File: src/rtl/gpio_in_filter.sv
// Debounced GPIO input filter: 2-flop sync, tick-sampled 3-of-3 majority filter,
// per-channel rise/fall edge pending bits with interrupt, and a 4-register bus.
module gpio_in_filter #(
   parameter int CH    = 8,
   parameter int PRD_W = 16
) (
   input  logic             clk,
   input  logic             reset,
   input  logic             cs_,
   input  logic             as_,
   input  logic             rw,
   input  logic [1:0]       addr,
   input  logic [31:0]      wr_data,
   output logic [31:0]      rd_data,
   output logic             rdy_,
   input  logic [CH-1:0]    pin_in,
   output logic [CH-1:0]    gpio_in,
   output logic             irq
);

   localparam logic [1:0] A_DATA   = 2'd0;
   localparam logic [1:0] A_PERIOD = 2'd1;
   localparam logic [1:0] A_EDGE   = 2'd2;
   localparam logic [1:0] A_PEND   = 2'd3;

   logic [CH-1:0]    meta;
   logic [CH-1:0]    sync;
   logic [CH-1:0]    hist0;
   logic [CH-1:0]    hist1;
   logic [CH-1:0]    rise_en;
   logic [CH-1:0]    fall_en;
   logic [CH-1:0]    pend;
   logic [CH-1:0]    gpio_nxt;
   logic [CH-1:0]    pend_set;
   logic [CH-1:0]    pend_clr;
   logic [PRD_W-1:0] period;
   logic [PRD_W-1:0] cnt;
   logic [31:0]      rd_sel;
   logic             tick;
   logic             access;
   logic             wr;
   logic             unused_wr_bits;

   assign access         = !cs_ && !as_;
   assign wr             = access && !rw;
   assign tick           = (cnt == period);
   assign unused_wr_bits = ^wr_data;

   always_ff @(posedge clk or negedge reset) begin
      if (!reset) begin
         meta <= '0;
         sync <= '0;
      end else begin
         meta <= pin_in;
         sync <= meta;
      end
   end

   // A PERIOD write restarts the prescaler so the new period starts cleanly.
   always_ff @(posedge clk or negedge reset) begin
      if (!reset) begin
         cnt <= '0;
      end else if (wr && addr == A_PERIOD) begin
         cnt <= '0;
      end else if (tick) begin
         cnt <= '0;
      end else begin
         cnt <= cnt + PRD_W'(1);
      end
   end

   // Output only moves when sync and both history samples agree.
   always_comb begin
      gpio_nxt = gpio_in;
      if (tick) begin
         gpio_nxt = (sync & hist0 & hist1) | (gpio_in & (sync | hist0 | hist1));
      end
      pend_set = (gpio_nxt & ~gpio_in & rise_en) | (~gpio_nxt & gpio_in & fall_en);
      pend_clr = '0;
      if (wr && addr == A_PEND) begin
         pend_clr = wr_data[CH-1:0];
      end
   end

   always_ff @(posedge clk or negedge reset) begin
      if (!reset) begin
         hist0   <= '0;
         hist1   <= '0;
         gpio_in <= '0;
      end else if (tick) begin
         hist0   <= sync;
         hist1   <= hist0;
         gpio_in <= gpio_nxt;
      end
   end

   // A new edge outranks a same-cycle write-1-to-clear on that bit.
   always_ff @(posedge clk or negedge reset) begin
      if (!reset) begin
         period  <= '0;
         rise_en <= '0;
         fall_en <= '0;
         pend    <= '0;
         irq     <= 1'b0;
      end else begin
         if (wr && addr == A_PERIOD) begin
            period <= wr_data[PRD_W-1:0];
         end
         if (wr && addr == A_EDGE) begin
            rise_en <= wr_data[CH-1:0];
            fall_en <= wr_data[16+CH-1:16];
         end
         pend <= (pend & ~pend_clr) | pend_set;
         irq  <= |pend;
      end
   end

   always_comb begin
      rd_sel = '0;
      case (addr)
         A_DATA:   rd_sel[CH-1:0] = gpio_in;
         A_PERIOD: rd_sel[PRD_W-1:0] = period;
         A_EDGE: begin
            rd_sel[CH-1:0]      = rise_en;
            rd_sel[16+CH-1:16]  = fall_en;
         end
         default:  rd_sel[CH-1:0] = pend;
      endcase
   end

   always_ff @(posedge clk or negedge reset) begin
      if (!reset) begin
         rdy_    <= 1'b1;
         rd_data <= '0;
      end else begin
         rdy_    <= !access;
         rd_data <= (access && rw) ? rd_sel : '0;
      end
   end

endmodule

File: config.mk
export PLATFORM = asap7
export DESIGN_NAME = gpio_in_filter
export DESIGN_NICKNAME = d
export VERILOG_FILES = /design/src/rtl/gpio_in_filter.sv
export SDC_FILE = /design/constraint.sdc
export NUM_CORES = 1
export LEC_CHECK = 0
export BUFFER_PORTS_ARGS = -buffer_cell BUFx2_ASAP7_75t_R
export CAP_MARGIN = 20
export CORE_MARGIN = 2
export CORE_UTILIZATION = 40
export CORNER = WC
export CTS_CLUSTER_SIZE = 16
export DETAILED_ROUTE_END_ITERATION = 7
export SLEW_MARGIN = 25
export SYNTH_ARGS = -nofsm -noshare
export SYNTH_HDL_FRONTEND = slang
export SYNTH_SLANG_ARGS = --single-unit
File: constraint.sdc
# times in ps, capacitances in fF
create_clock -name clk -period 602 [get_ports clk]
set_input_delay 60.2 -clock clk [delete_from_list [all_inputs] [get_ports clk]]
set_output_delay 60.2 -clock clk [all_outputs]
set_load 1 [all_outputs]
==> results.yml, run 1 <==
run_status:
  outcome: "completed"
critical_path:
  worst-path-max-fanout: 5
  ff2ff_setup_slack_ps: 87
  crit_path_top_delay_cell: "DFFASRHQNx1"
  path_class: "flip-flop to flip-flop"
  worstSetupEndpoint: "cnt[15]$_DFF_PN0_"
  worst_setup_path_start_kind: "flip-flop"
  cp.depth: 5
  crit_family: "simple AND/OR/NAND/NOR gates"
  arrival_ps: 611
  reg2reg_from: "cnt[2]$_DFF_PN0_"
  end_kind: "flip-flop"
  crit_buf_inv: 0
  required_ps: 698
  cp-startpoint: "cnt[2]$_DFF_PN0_"
  crit_chain: "OR5x2 > OR5x1 > OR4x1 > XOR2x2 > AND3x2"
  crit_path_max_incr_delay_ps: 114
  r2r.worst_path.cells: 5
  r2r_end: "cnt[15]$_DFF_PN0_"
detailed_routing:
  wirelength_um: 1727
  vias: 5784
  drt_pass1_iterations: 4
  post_drt_via_cell_ratio: 6.280
  antenna_left: 0
  drcViolationCount: 0
  wl_per_cell_um: 1.875
  drtIter0Drc: 160
synthesis:
  synth_area_leaders: "DFFASRHQNx1 (56%), NOR2x1 (5.1%), AO21x1 (4.0%)"
  ys_ff_latch: 122
  ys_seq_area_frac: 0.5566
  synth_commonest_cells: "DFFASRHQNx1 (122), INVx1 (63), NOR2x1 (48)"
  synth.avg_cell_area_um2: 0.1580
  synthDistinctLibCells: 28
  synth_area_um2: 83.09
  yosysTopAreaCellShare: 0.5566
  synth_cells: 526
  yosys.area.top_type: "DFFASRHQNx1"
  yosysWarnings: 1
  async_reset_ff_frac: 1.000
  synth_top_flop_cell: "DFFASRHQNx1"
  synth_most_common_cell: "DFFASRHQNx1"
floorplan:
  fp.dieH_um: 18.41
  dieArea_um2: 339.0
  initial_core_util: 0.4136
  core_area_um2: 200.9
  fp-row-count: 52
  io_pins: 89
  die_x_um: 18.41
clock_network:
  htree_levels: 4
  root_buffer: "BUFx4"
  clk_pin_slew_ps: 22
  cts_resized: 0
  clock_latency_ps: 124
  clock-sinks: 122
  cts_tree: "done"
  cts_buffers: 17
  clockBufferDepth: 2
placed_design:
  gp_congestion: 0.5535
  dpl.hpwl_um: 1225
  placed_cells: 808
  io_buffers: 72
  place_ws_ps: 85.01
sta:
  slew_headroom: 0.3175
  max_freq_mhz: 1942
  worstMarginPinSlew_ps: 218.4
  min_period_over_period: 0.8555
  rsz0062_at_grt: "false"
  finClkSkew_ps: 8.236
  finalSetupTns_ps: 0
  setup_viol: 0
  timing.final.ws_setup_ps: 86.98
  timing.hold.ws_ps: 9.704
  hold_viol: 0
  finalCriticalPeriod_ps: 515.0
  slew_viol_final: 0
cells_and_area:
  n_antenna_cell: 0
  nNetsFinal: 851
  nFillCells: 1096
  final_cells: 921
  drive_gt1_frac: 0.3415
  syn2layout_area_growth_pct: 27.97
power:
  vdd_ir_drop_max_mv: 1.290
  power_density_nw_per_um2: 4542
  power.leakage_nw: 1020
grt:
  grt_use_total: 0.06241
  gr-total-overflow: 0
  grt_first_pass_wirelength_um: 2732
  grt_max_degree: 49
  grt_pass1_vias: 5246
worst_hold_path:
  hold_class: "primary input to flip-flop"
flow_run:
  maxCapViolations: 0
[how the worst min path moves through the flow]
stage / start / end / slack [ps] / cells after the start
6_report: cs_ / rdy_$_DFF_PN1_ / 10 / 3
5_1_grt: cs_ / rdy_$_DFF_PN1_ / 3 / 3
4_1_cts: wr_data[2] / period[2]$_DFFE_PN0P_ / 0.05 / 3
3_5_place_dp: pin_in[6] / meta[6]$_DFF_PN0_ / 67 / 1
3_3_place_gp: pin_in[1] / meta[1]$_DFF_PN0_ / 67 / 1
2_1_floorplan: reset / rdy_$_DFF_PN1_ / 17 / 0
[stage by stage]
step | util | total power [mW] | cell area, µm²
floorplan | - | 0.2644 | 88.69
global placement | 0.4753 | 0.2829 | 95.50
detailed placement | 0.4753 | 0.2843 | 95.50
CTS | 0.5278 | 0.4852 | 106.0
global route | 0.5292 | 0.4996 | 106.3
finish | 0.5292 | 0.4829 | 106.3
[layer usage]
layer,global-route usage,up-vias,wire length [µm]
M1,-,2184,-
M2,0.1454,3220,701
M3,0.1176,326,818
M4,0.02106,54,142
M5,0.02365,0,65
M6,0,0,0
M7,0,-,0
[tightest hold or removal path, stage by stage]
cell,delay [ps]
BUFx2,23
OR2x2,41
BUFx2,32
[sequential cells by signal, indices dropped and copies added (netlist names)]
name / count
gpio_in: 8
rd_data: 24
pend: 8
cnt: 16
sync: 8
meta: 8
period: 16
rise_en: 8
rdy_: 1
hist0: 8
irq: 1
fall_en: 8
hist1: 8
[power breakdown]
group          switching [mW]  internal, mW  total, mW
logic                  0.0368        0.0561     0.0936
clock network          0.0830         0.111      0.194
registers              0.0274         0.167      0.195
total                   0.147         0.335      0.483
[repair_timing]
| action | in CTS | in global routing |
|---|---|---|
| setup endpoints to repair | 0 | 0 |
| setup buffers | 0 | 0 |
| hold buffers | 77 | 4 |
| hold endpoints to repair | 114 | 5 |
[kinds of logic (layout without fill, tap and decap cells)]
| kind of cell | after synthesis | count (layout) | synth area share |
|---|---|---|---|
| flops | 122 | 122 | 0.5566 |
| other cells | 2 | 130 | 0.001053 |
| xor+xnor | 21 | 21 | 0.04053 |
| compound gates | 116 | 116 | 0.1506 |
| buf+inv | 96 | 259 | 0.06264 |
| simple gates | 169 | 169 | 0.1886 |
[area by class of cell]
type | count | area, µm² | share of cell area
clock inverters | 12 | 1.108 | 0.01042
tie cells | 130 | 5.686 | 0.05348
clock buffers | 20 | 3.820 | 0.03592
repair buffers | 164 | 12.13 | 0.1141
well taps | 104 | 3.033 | 0.02852
flip-flops and latches | 122 | 46.25 | 0.4349
inverters | 63 | 2.756 | 0.02592
multi-input cells | 306 | 31.55 | 0.2967
[cell usage in the layout (no fill, tap or decap), drive strengths merged, types with 8 or more instances in the layout]
cell type	synthesis	layout
OR3	13	13
OAI21	12	12
DFFASRHQN	122	122
OR2	12	12
AOI211	8	8
TIELO	1	8
BUF	33	184
NOR2	48	48
AND4	13	13
AND5	11	11
AOI21	16	16
XNOR2	16	16
OR4	12	12
OA21	26	26
OA211	16	16
NAND2	33	33
AND3	25	25
TIEHI	1	122
INV	63	75
AO21	38	38
Power figures use the tool's default switching activity.
==> run 2: changes to the inputs <==
--- a/config.mk
+++ b/config.mk
@@ -5,10 +5,11 @@
 export SDC_FILE = /design/constraint.sdc
 export NUM_CORES = 1
 export LEC_CHECK = 0
-export BUFFER_PORTS_ARGS = -buffer_cell BUFx2_ASAP7_75t_R
+export BUFFER_PORTS_ARGS = -buffer_cell BUFx3_ASAP7_75t_R
 export CAP_MARGIN = 20
+export CORE_ASPECT_RATIO = 1.2
 export CORE_MARGIN = 2
-export CORE_UTILIZATION = 40
+export CORE_UTILIZATION = 41
 export CORNER = WC
 export CTS_CLUSTER_SIZE = 16
 export DETAILED_ROUTE_END_ITERATION = 7
==> results.yml, run 2 (synthesis results as in run 1) <==
critical_path:
  reg2reg_from: "cnt[1]$_DFF_PN0_"
  path_class: "flip-flop to flip-flop"
  worst_setup_path_start_kind: "flip-flop"
  ff2ff_setup_slack_ps: 81
  required_ps: 695
  worst-path-max-fanout: 5
  cp-startpoint: "cnt[1]$_DFF_PN0_"
  r2r_end: "cnt[15]$_DFF_PN0_"
  arrival_ps: 614
  end_kind: "flip-flop"
  r2r.worst_path.cells: 5
  worstSetupEndpoint: "cnt[15]$_DFF_PN0_"
sta:
  max_freq_mhz: 1919
  hold_viol: 0
  finalSetupTns_ps: 0
  slew_headroom: 0.3054
  min_period_over_period: 0.8655
  finalCriticalPeriod_ps: 521.0
  slew_viol_final: 0
  rsz0062_at_grt: "false"
  worstMarginPinSlew_ps: 222.3
  setup_viol: 0
  finClkSkew_ps: 8.802
  timing.final.ws_setup_ps: 80.95
grt:
  gr-total-overflow: 0
  grt_first_pass_wirelength_um: 2778
  grt_use_total: 0.06504
  grt_pass1_vias: 5352
  grt_max_degree: 40
cells_and_area:
  design_area_um2: 108.1
  syn2layout_area_growth_pct: 30.15
  drive_gt1_frac: 0.3383
  regMostFlops: "rd_data"
  nNetsFinal: 848
  largest_register_ffs: 24
  n_antenna_cell: 0
  top_regs: "rd_data: 24 flops, cnt: 16 flops, period: 16 flops"
  layout_common_cells: "DFFASRHQNx1 (122), TIEHIx1 (122), BUFx2 (87)"
clock_network:
  cts_tree: "done"
  cts_setup_buffers: 0
  root_buffer: "BUFx4"
  htree_levels: 4
  cts_buffers: 17
  clk_pin_slew_ps: 21
  clockBufferDepth: 2
  clock_latency_ps: 123
  clock-sinks: 122
  cts_resized: 0
  hold_buffers: 79
power:
  intPower_uw: 354.1
  p_clk_frac: 0.411
  power_frac_seq: 0.397
  finalPower_uw: 493.0
  power.leakage_nw: 1086
  p_sw_uw: 137.8
  p_sw_frac: 0.2795
  power_density_nw_per_um2: 4558
  vdd_ir_drop_max_mv: 1.512
  p_comb_frac: 0.192
floorplan:
  fp-row-count: 57
  io_pins: 89
  dieArea_um2: 333.0
  initial_core_util: 0.4183
  fp.dieH_um: 19.59
  die_x_um: 17.00
  core_area_um2: 198.6
placed_design:
  io_buffers: 72
  placed_area_um2: 97.23
  gp_congestion: 0.5694
  dpl.hpwl_um: 1278
  place_ws_ps: 80.56
detailed_routing:
  drtIter0Drc: 180
  post_drt_via_cell_ratio: 6.211
  antenna_left: 0
  wl_per_cell_um: 1.885
  drcViolationCount: 0
  drt_pass1_iterations: 3
  wirelength_um: 1747
  vias: 5758
flow_run:
  maxCapViolations: 0
run_status:
  outcome: "completed"
worst_hold_path:
  hold_class: "primary input to flip-flop"
==> run 2: cell count changes in the layout (fill, tap and decap cells not counted) <==
cell	before	now
INVx6	3	0
INVx5	2	0
INVx4	3	2
BUFx16f	0	2
BUFx8	1	2
BUFx3	1	74
BUFx5	2	1
BUFx10	17	20
BUFx2	161	87
INVx3	4	2
==> run 2: worst max-delay path: stages, from the launching register on <==
cell and delay [ps]:
DFFASRHQNx1 119, OR5x2 107, OR5x1 99, OR4x1 73, XOR2x2 54, AND3x2 40
==> run 2: final cells by class <==
cell class / instances / area (µm²)
tap: 114 / 3.324
tie: 130 / 5.686
fill: 1051 / 90.48
multi-input combinational: 306 / 31.55
clock inverter: 4 / 0.3208
clock buffer: 27 / 4.826
timing repair buffer: 161 / 13.43
inverter: 63 / 2.756
sequential: 122 / 46.25
==> run 2: per-layer routing <==
metal	GRT usage	up-vias	wire length (µm)
M1	-	2177	-
M2	0.1356	3221	630
M3	0.1364	288	905
M4	0.02150	72	132
M5	0.02354	0	79
M6	0	0	0
M7	0	-	0
==> run 2: worst min path at each step <==
stage / cells after the start / endpoint / start
2_1_floorplan: 0 / rdy_$_DFF_PN1_ / reset
3_3_place_gp: 1 / meta[1]$_DFF_PN0_ / pin_in[1]
3_5_place_dp: 1 / meta[2]$_DFF_PN0_ / pin_in[2]
4_1_cts: 3 / rdy_$_DFF_PN1_ / cs_
5_1_grt: 3 / rdy_$_DFF_PN1_ / cs_
6_report: 3 / rdy_$_DFF_PN1_ / cs_
==> run 2: power groups by stage <==
| stage | Clock, mW | Combinational (mW) | Sequential (mW) |
|---|---|---|---|
| finish | 0.202 | 0.0948 | 0.196 |
| global route | 0.212 | 0.100 | 0.198 |
| CTS | 0.205 | 0.0948 | 0.196 |
| detailed placement | 0 | 0.0874 | 0.199 |
| global placement | 0 | 0.0854 | 0.199 |
| floorplan | 0 | 0.0713 | 0.193 |
==> run 2: metrics by stage <==
stage / hold slack, ps / std cells / utilization
finish: 10.63 / 927 / 0.5444
global route: 5.409 / 927 / 0.5444
CTS: 7.130 / 927 / 0.5444
detailed placement: 64.94 / 817 / 0.4895
global placement: 64.90 / 815 / 0.4863
floorplan: 17.36 / 654 / -
==> run 3: changes to the inputs <==
--- a/config.mk
+++ b/config.mk
@@ -7,7 +7,6 @@
 export LEC_CHECK = 0
 export BUFFER_PORTS_ARGS = -buffer_cell BUFx3_ASAP7_75t_R
 export CAP_MARGIN = 20
-export CORE_ASPECT_RATIO = 1.2
 export CORE_MARGIN = 2
 export CORE_UTILIZATION = 41
 export CORNER = WC
==> constraint.sdc (replaced) <==
# times in ps, capacitances in fF
create_clock -name clk -period 602 [get_ports clk]
set_input_delay 120.4 -clock clk [delete_from_list [all_inputs] [get_ports clk]]
set_output_delay 120.4 -clock clk [all_outputs]
set_load 1 [all_outputs]
==> results.yml, run 3 (synthesis results as in run 1) <==
clock_network:
  cts_buffers: 17
  clockBufferDepth: 2
  htree_levels: 4
  clk_pin_slew_ps: 23
  clock_latency_ps: 124
  root_buffer: "BUFx4"
  clock-sinks: 122
  cts_tree: "done"
detailed_routing:
  vias: 5451
  drtIter0Drc: 129
  drcViolationCount: 0
  post_drt_via_cell_ratio: 6.383
  wl_per_cell_um: 1.998
  drt_pass1_iterations: 3
  wirelength_um: 1706
  antenna_left: 0
grt:
  use_m4: 0.02141
  grt_max_degree: 72
  top_usage_layer: "M2"
  gr-total-overflow: 0
  grt_pass1_vias: 5032
  grt_use_total: 0.06393
  grt_first_pass_wirelength_um: 2657
  m3_usage: 0.1169
  grt_use_m2: 0.1545
cells_and_area:
  largest_register_ffs: 24
  layout_common_cells: "DFFASRHQNx1 (122), TIEHIx1 (122), BUFx3 (72)"
  drive_gt1_frac: 0.2827
  design_area_um2: 103.9
  top_regs: "rd_data: 24 flops, cnt: 16 flops, period: 16 flops"
  nNetsFinal: 784
  syn2layout_area_growth_pct: 25.02
  nFillCells: 1053
  n_antenna_cell: 0
  regMostFlops: "rd_data"
floorplan:
  initial_core_util: 0.4183
  fp-row-count: 52
  dieArea_um2: 332.5
  core_area_um2: 198.6
  die_x_um: 18.24
  fp.dieH_um: 18.24
  io_pins: 89
power:
  p_sw_frac: 0.3108
  p_sw_uw: 151.1
  power_frac_seq: 0.401
  p_clk_frac: 0.413
  p_comb_frac: 0.186
  vdd_ir_drop_max_mv: 1.590
  intPower_uw: 334.1
  power_density_nw_per_um2: 4681
  power.leakage_nw: 1031
sta:
  finalCriticalPeriod_ps: 516.8
  worstMarginPinSlew_ps: 188.4
  finalSetupTns_ps: 0
  hold_viol: 0
  min_period_over_period: 0.8585
  finClkSkew_ps: 8.162
  slew_headroom: 0.4111
  max_freq_mhz: 1935
  setup_viol: 0
  rsz0062_at_grt: "false"
  slew_viol_final: 0
critical_path:
  r2r.worst_path.cells: 5
  reg2reg_from: "cnt[2]$_DFF_PN0_"
  worst-path-max-fanout: 5
  end_kind: "flip-flop"
  ff2ff_setup_slack_ps: 85
  path_class: "flip-flop to flip-flop"
  r2r_end: "cnt[15]$_DFF_PN0_"
  arrival_ps: 607
  worst_setup_path_start_kind: "flip-flop"
  required_ps: 692
placed_design:
  placed_area_um2: 96.65
  gp_congestion: 0.5454
  io_buffers: 72
  dpl.hpwl_um: 1230
run_status:
  outcome: "completed"
worst_hold_path:
  hold_class: "primary input to async pin"
flow_run:
  maxCapViolations: 0
run 3: changes by cell type in the layout (fill, tap and decap cells not counted):
cell,before,now
BUFx2,87,17
CKINVDCx5p33,0,3
INVx5,0,3
BUFx10,20,18
BUFx3,74,72
BUFx4f,0,2
BUFx5,1,3
BUFx8,2,0
INVx4,2,4
INVx6,0,2
INVx3,2,1
run 3: power groups by stage:
stage                     logic (mW)  clock network [mW]  registers [mW]
final                         0.0905               0.201           0.195
after global routing          0.0953               0.211           0.197
after CTS                     0.0894               0.203           0.195
after detailed placement      0.0883                   0           0.198
after global placement        0.0872                   0           0.197
after floorplan               0.0713                   0           0.193
run 3: stage by stage:
stage	util	std cells	power, mW	hold WS [ps]	setup slack, ps
after floorplan	-	654	0.2644	67.23	94.30
after global placement	0.4866	809	0.2846	67.43	93.18
after detailed placement	0.4866	809	0.2863	67.79	89.27
after CTS	0.5182	849	0.4872	15.54	85.01
after global routing	0.5230	854	0.5031	9.293	74.86
final	0.5230	854	0.4863	18.77	85.21
run 3: final cells by class:
cell class,count,area [µm²],area share
clock buffers,19,3.776,0.03635
inverters,63,2.756,0.02653
multi-input cells,306,31.55,0.3037
repair buffers,97,8.908,0.08575
well taps,104,3.033,0.02919
clock inverters,13,1.925,0.01853
tie cells,130,5.686,0.05474
flip-flops and latches,122,46.25,0.4452
run 3: repair_timing:
item | 4_1_cts | 5_1_grt
gates resized for setup | 0 | 0
hold buffers | 8 | 1
setup buffers | 0 | 0
endpoints found under the setup margin | 0 | 0
hold endpoints to repair | 8 | 8
run 3: worst max-delay path by stage:
stage	start	endpoint	slack, ps	cells after the start
2_1_floorplan	cnt[0]$_DFF_PN0_	cnt[15]$_DFF_PN0_	94	5
3_3_place_gp	cnt[2]$_DFF_PN0_	cnt[15]$_DFF_PN0_	93	5
3_5_place_dp	cnt[2]$_DFF_PN0_	cnt[15]$_DFF_PN0_	89	5
4_1_cts	cnt[2]$_DFF_PN0_	cnt[15]$_DFF_PN0_	85	5
5_1_grt	cnt[2]$_DFF_PN0_	cnt[15]$_DFF_PN0_	75	5
6_report	cnt[2]$_DFF_PN0_	cnt[15]$_DFF_PN0_	85	5
run 3: per-layer routing:
| layer | routed length [µm] | vias to the layer above | part of all wire |
|---|---|---|---|
| M1 | - | 2050 | - |
| M2 | 705 | 3060 | 0.41 |
| M3 | 781 | 286 | 0.46 |
| M4 | 153 | 55 | 0.090 |
| M5 | 66 | 0 | 0.039 |
| M6 | 0 | 0 | 0 |
| M7 | 0 | - | 0 |
run 3: worst max-delay path: stages, from the launching register on:
cell and delay (ps):
DFFASRHQNx1 113, OR5x2 105, OR5x1 99, OR4x1 73, XOR2x2 54, AND3x2 40
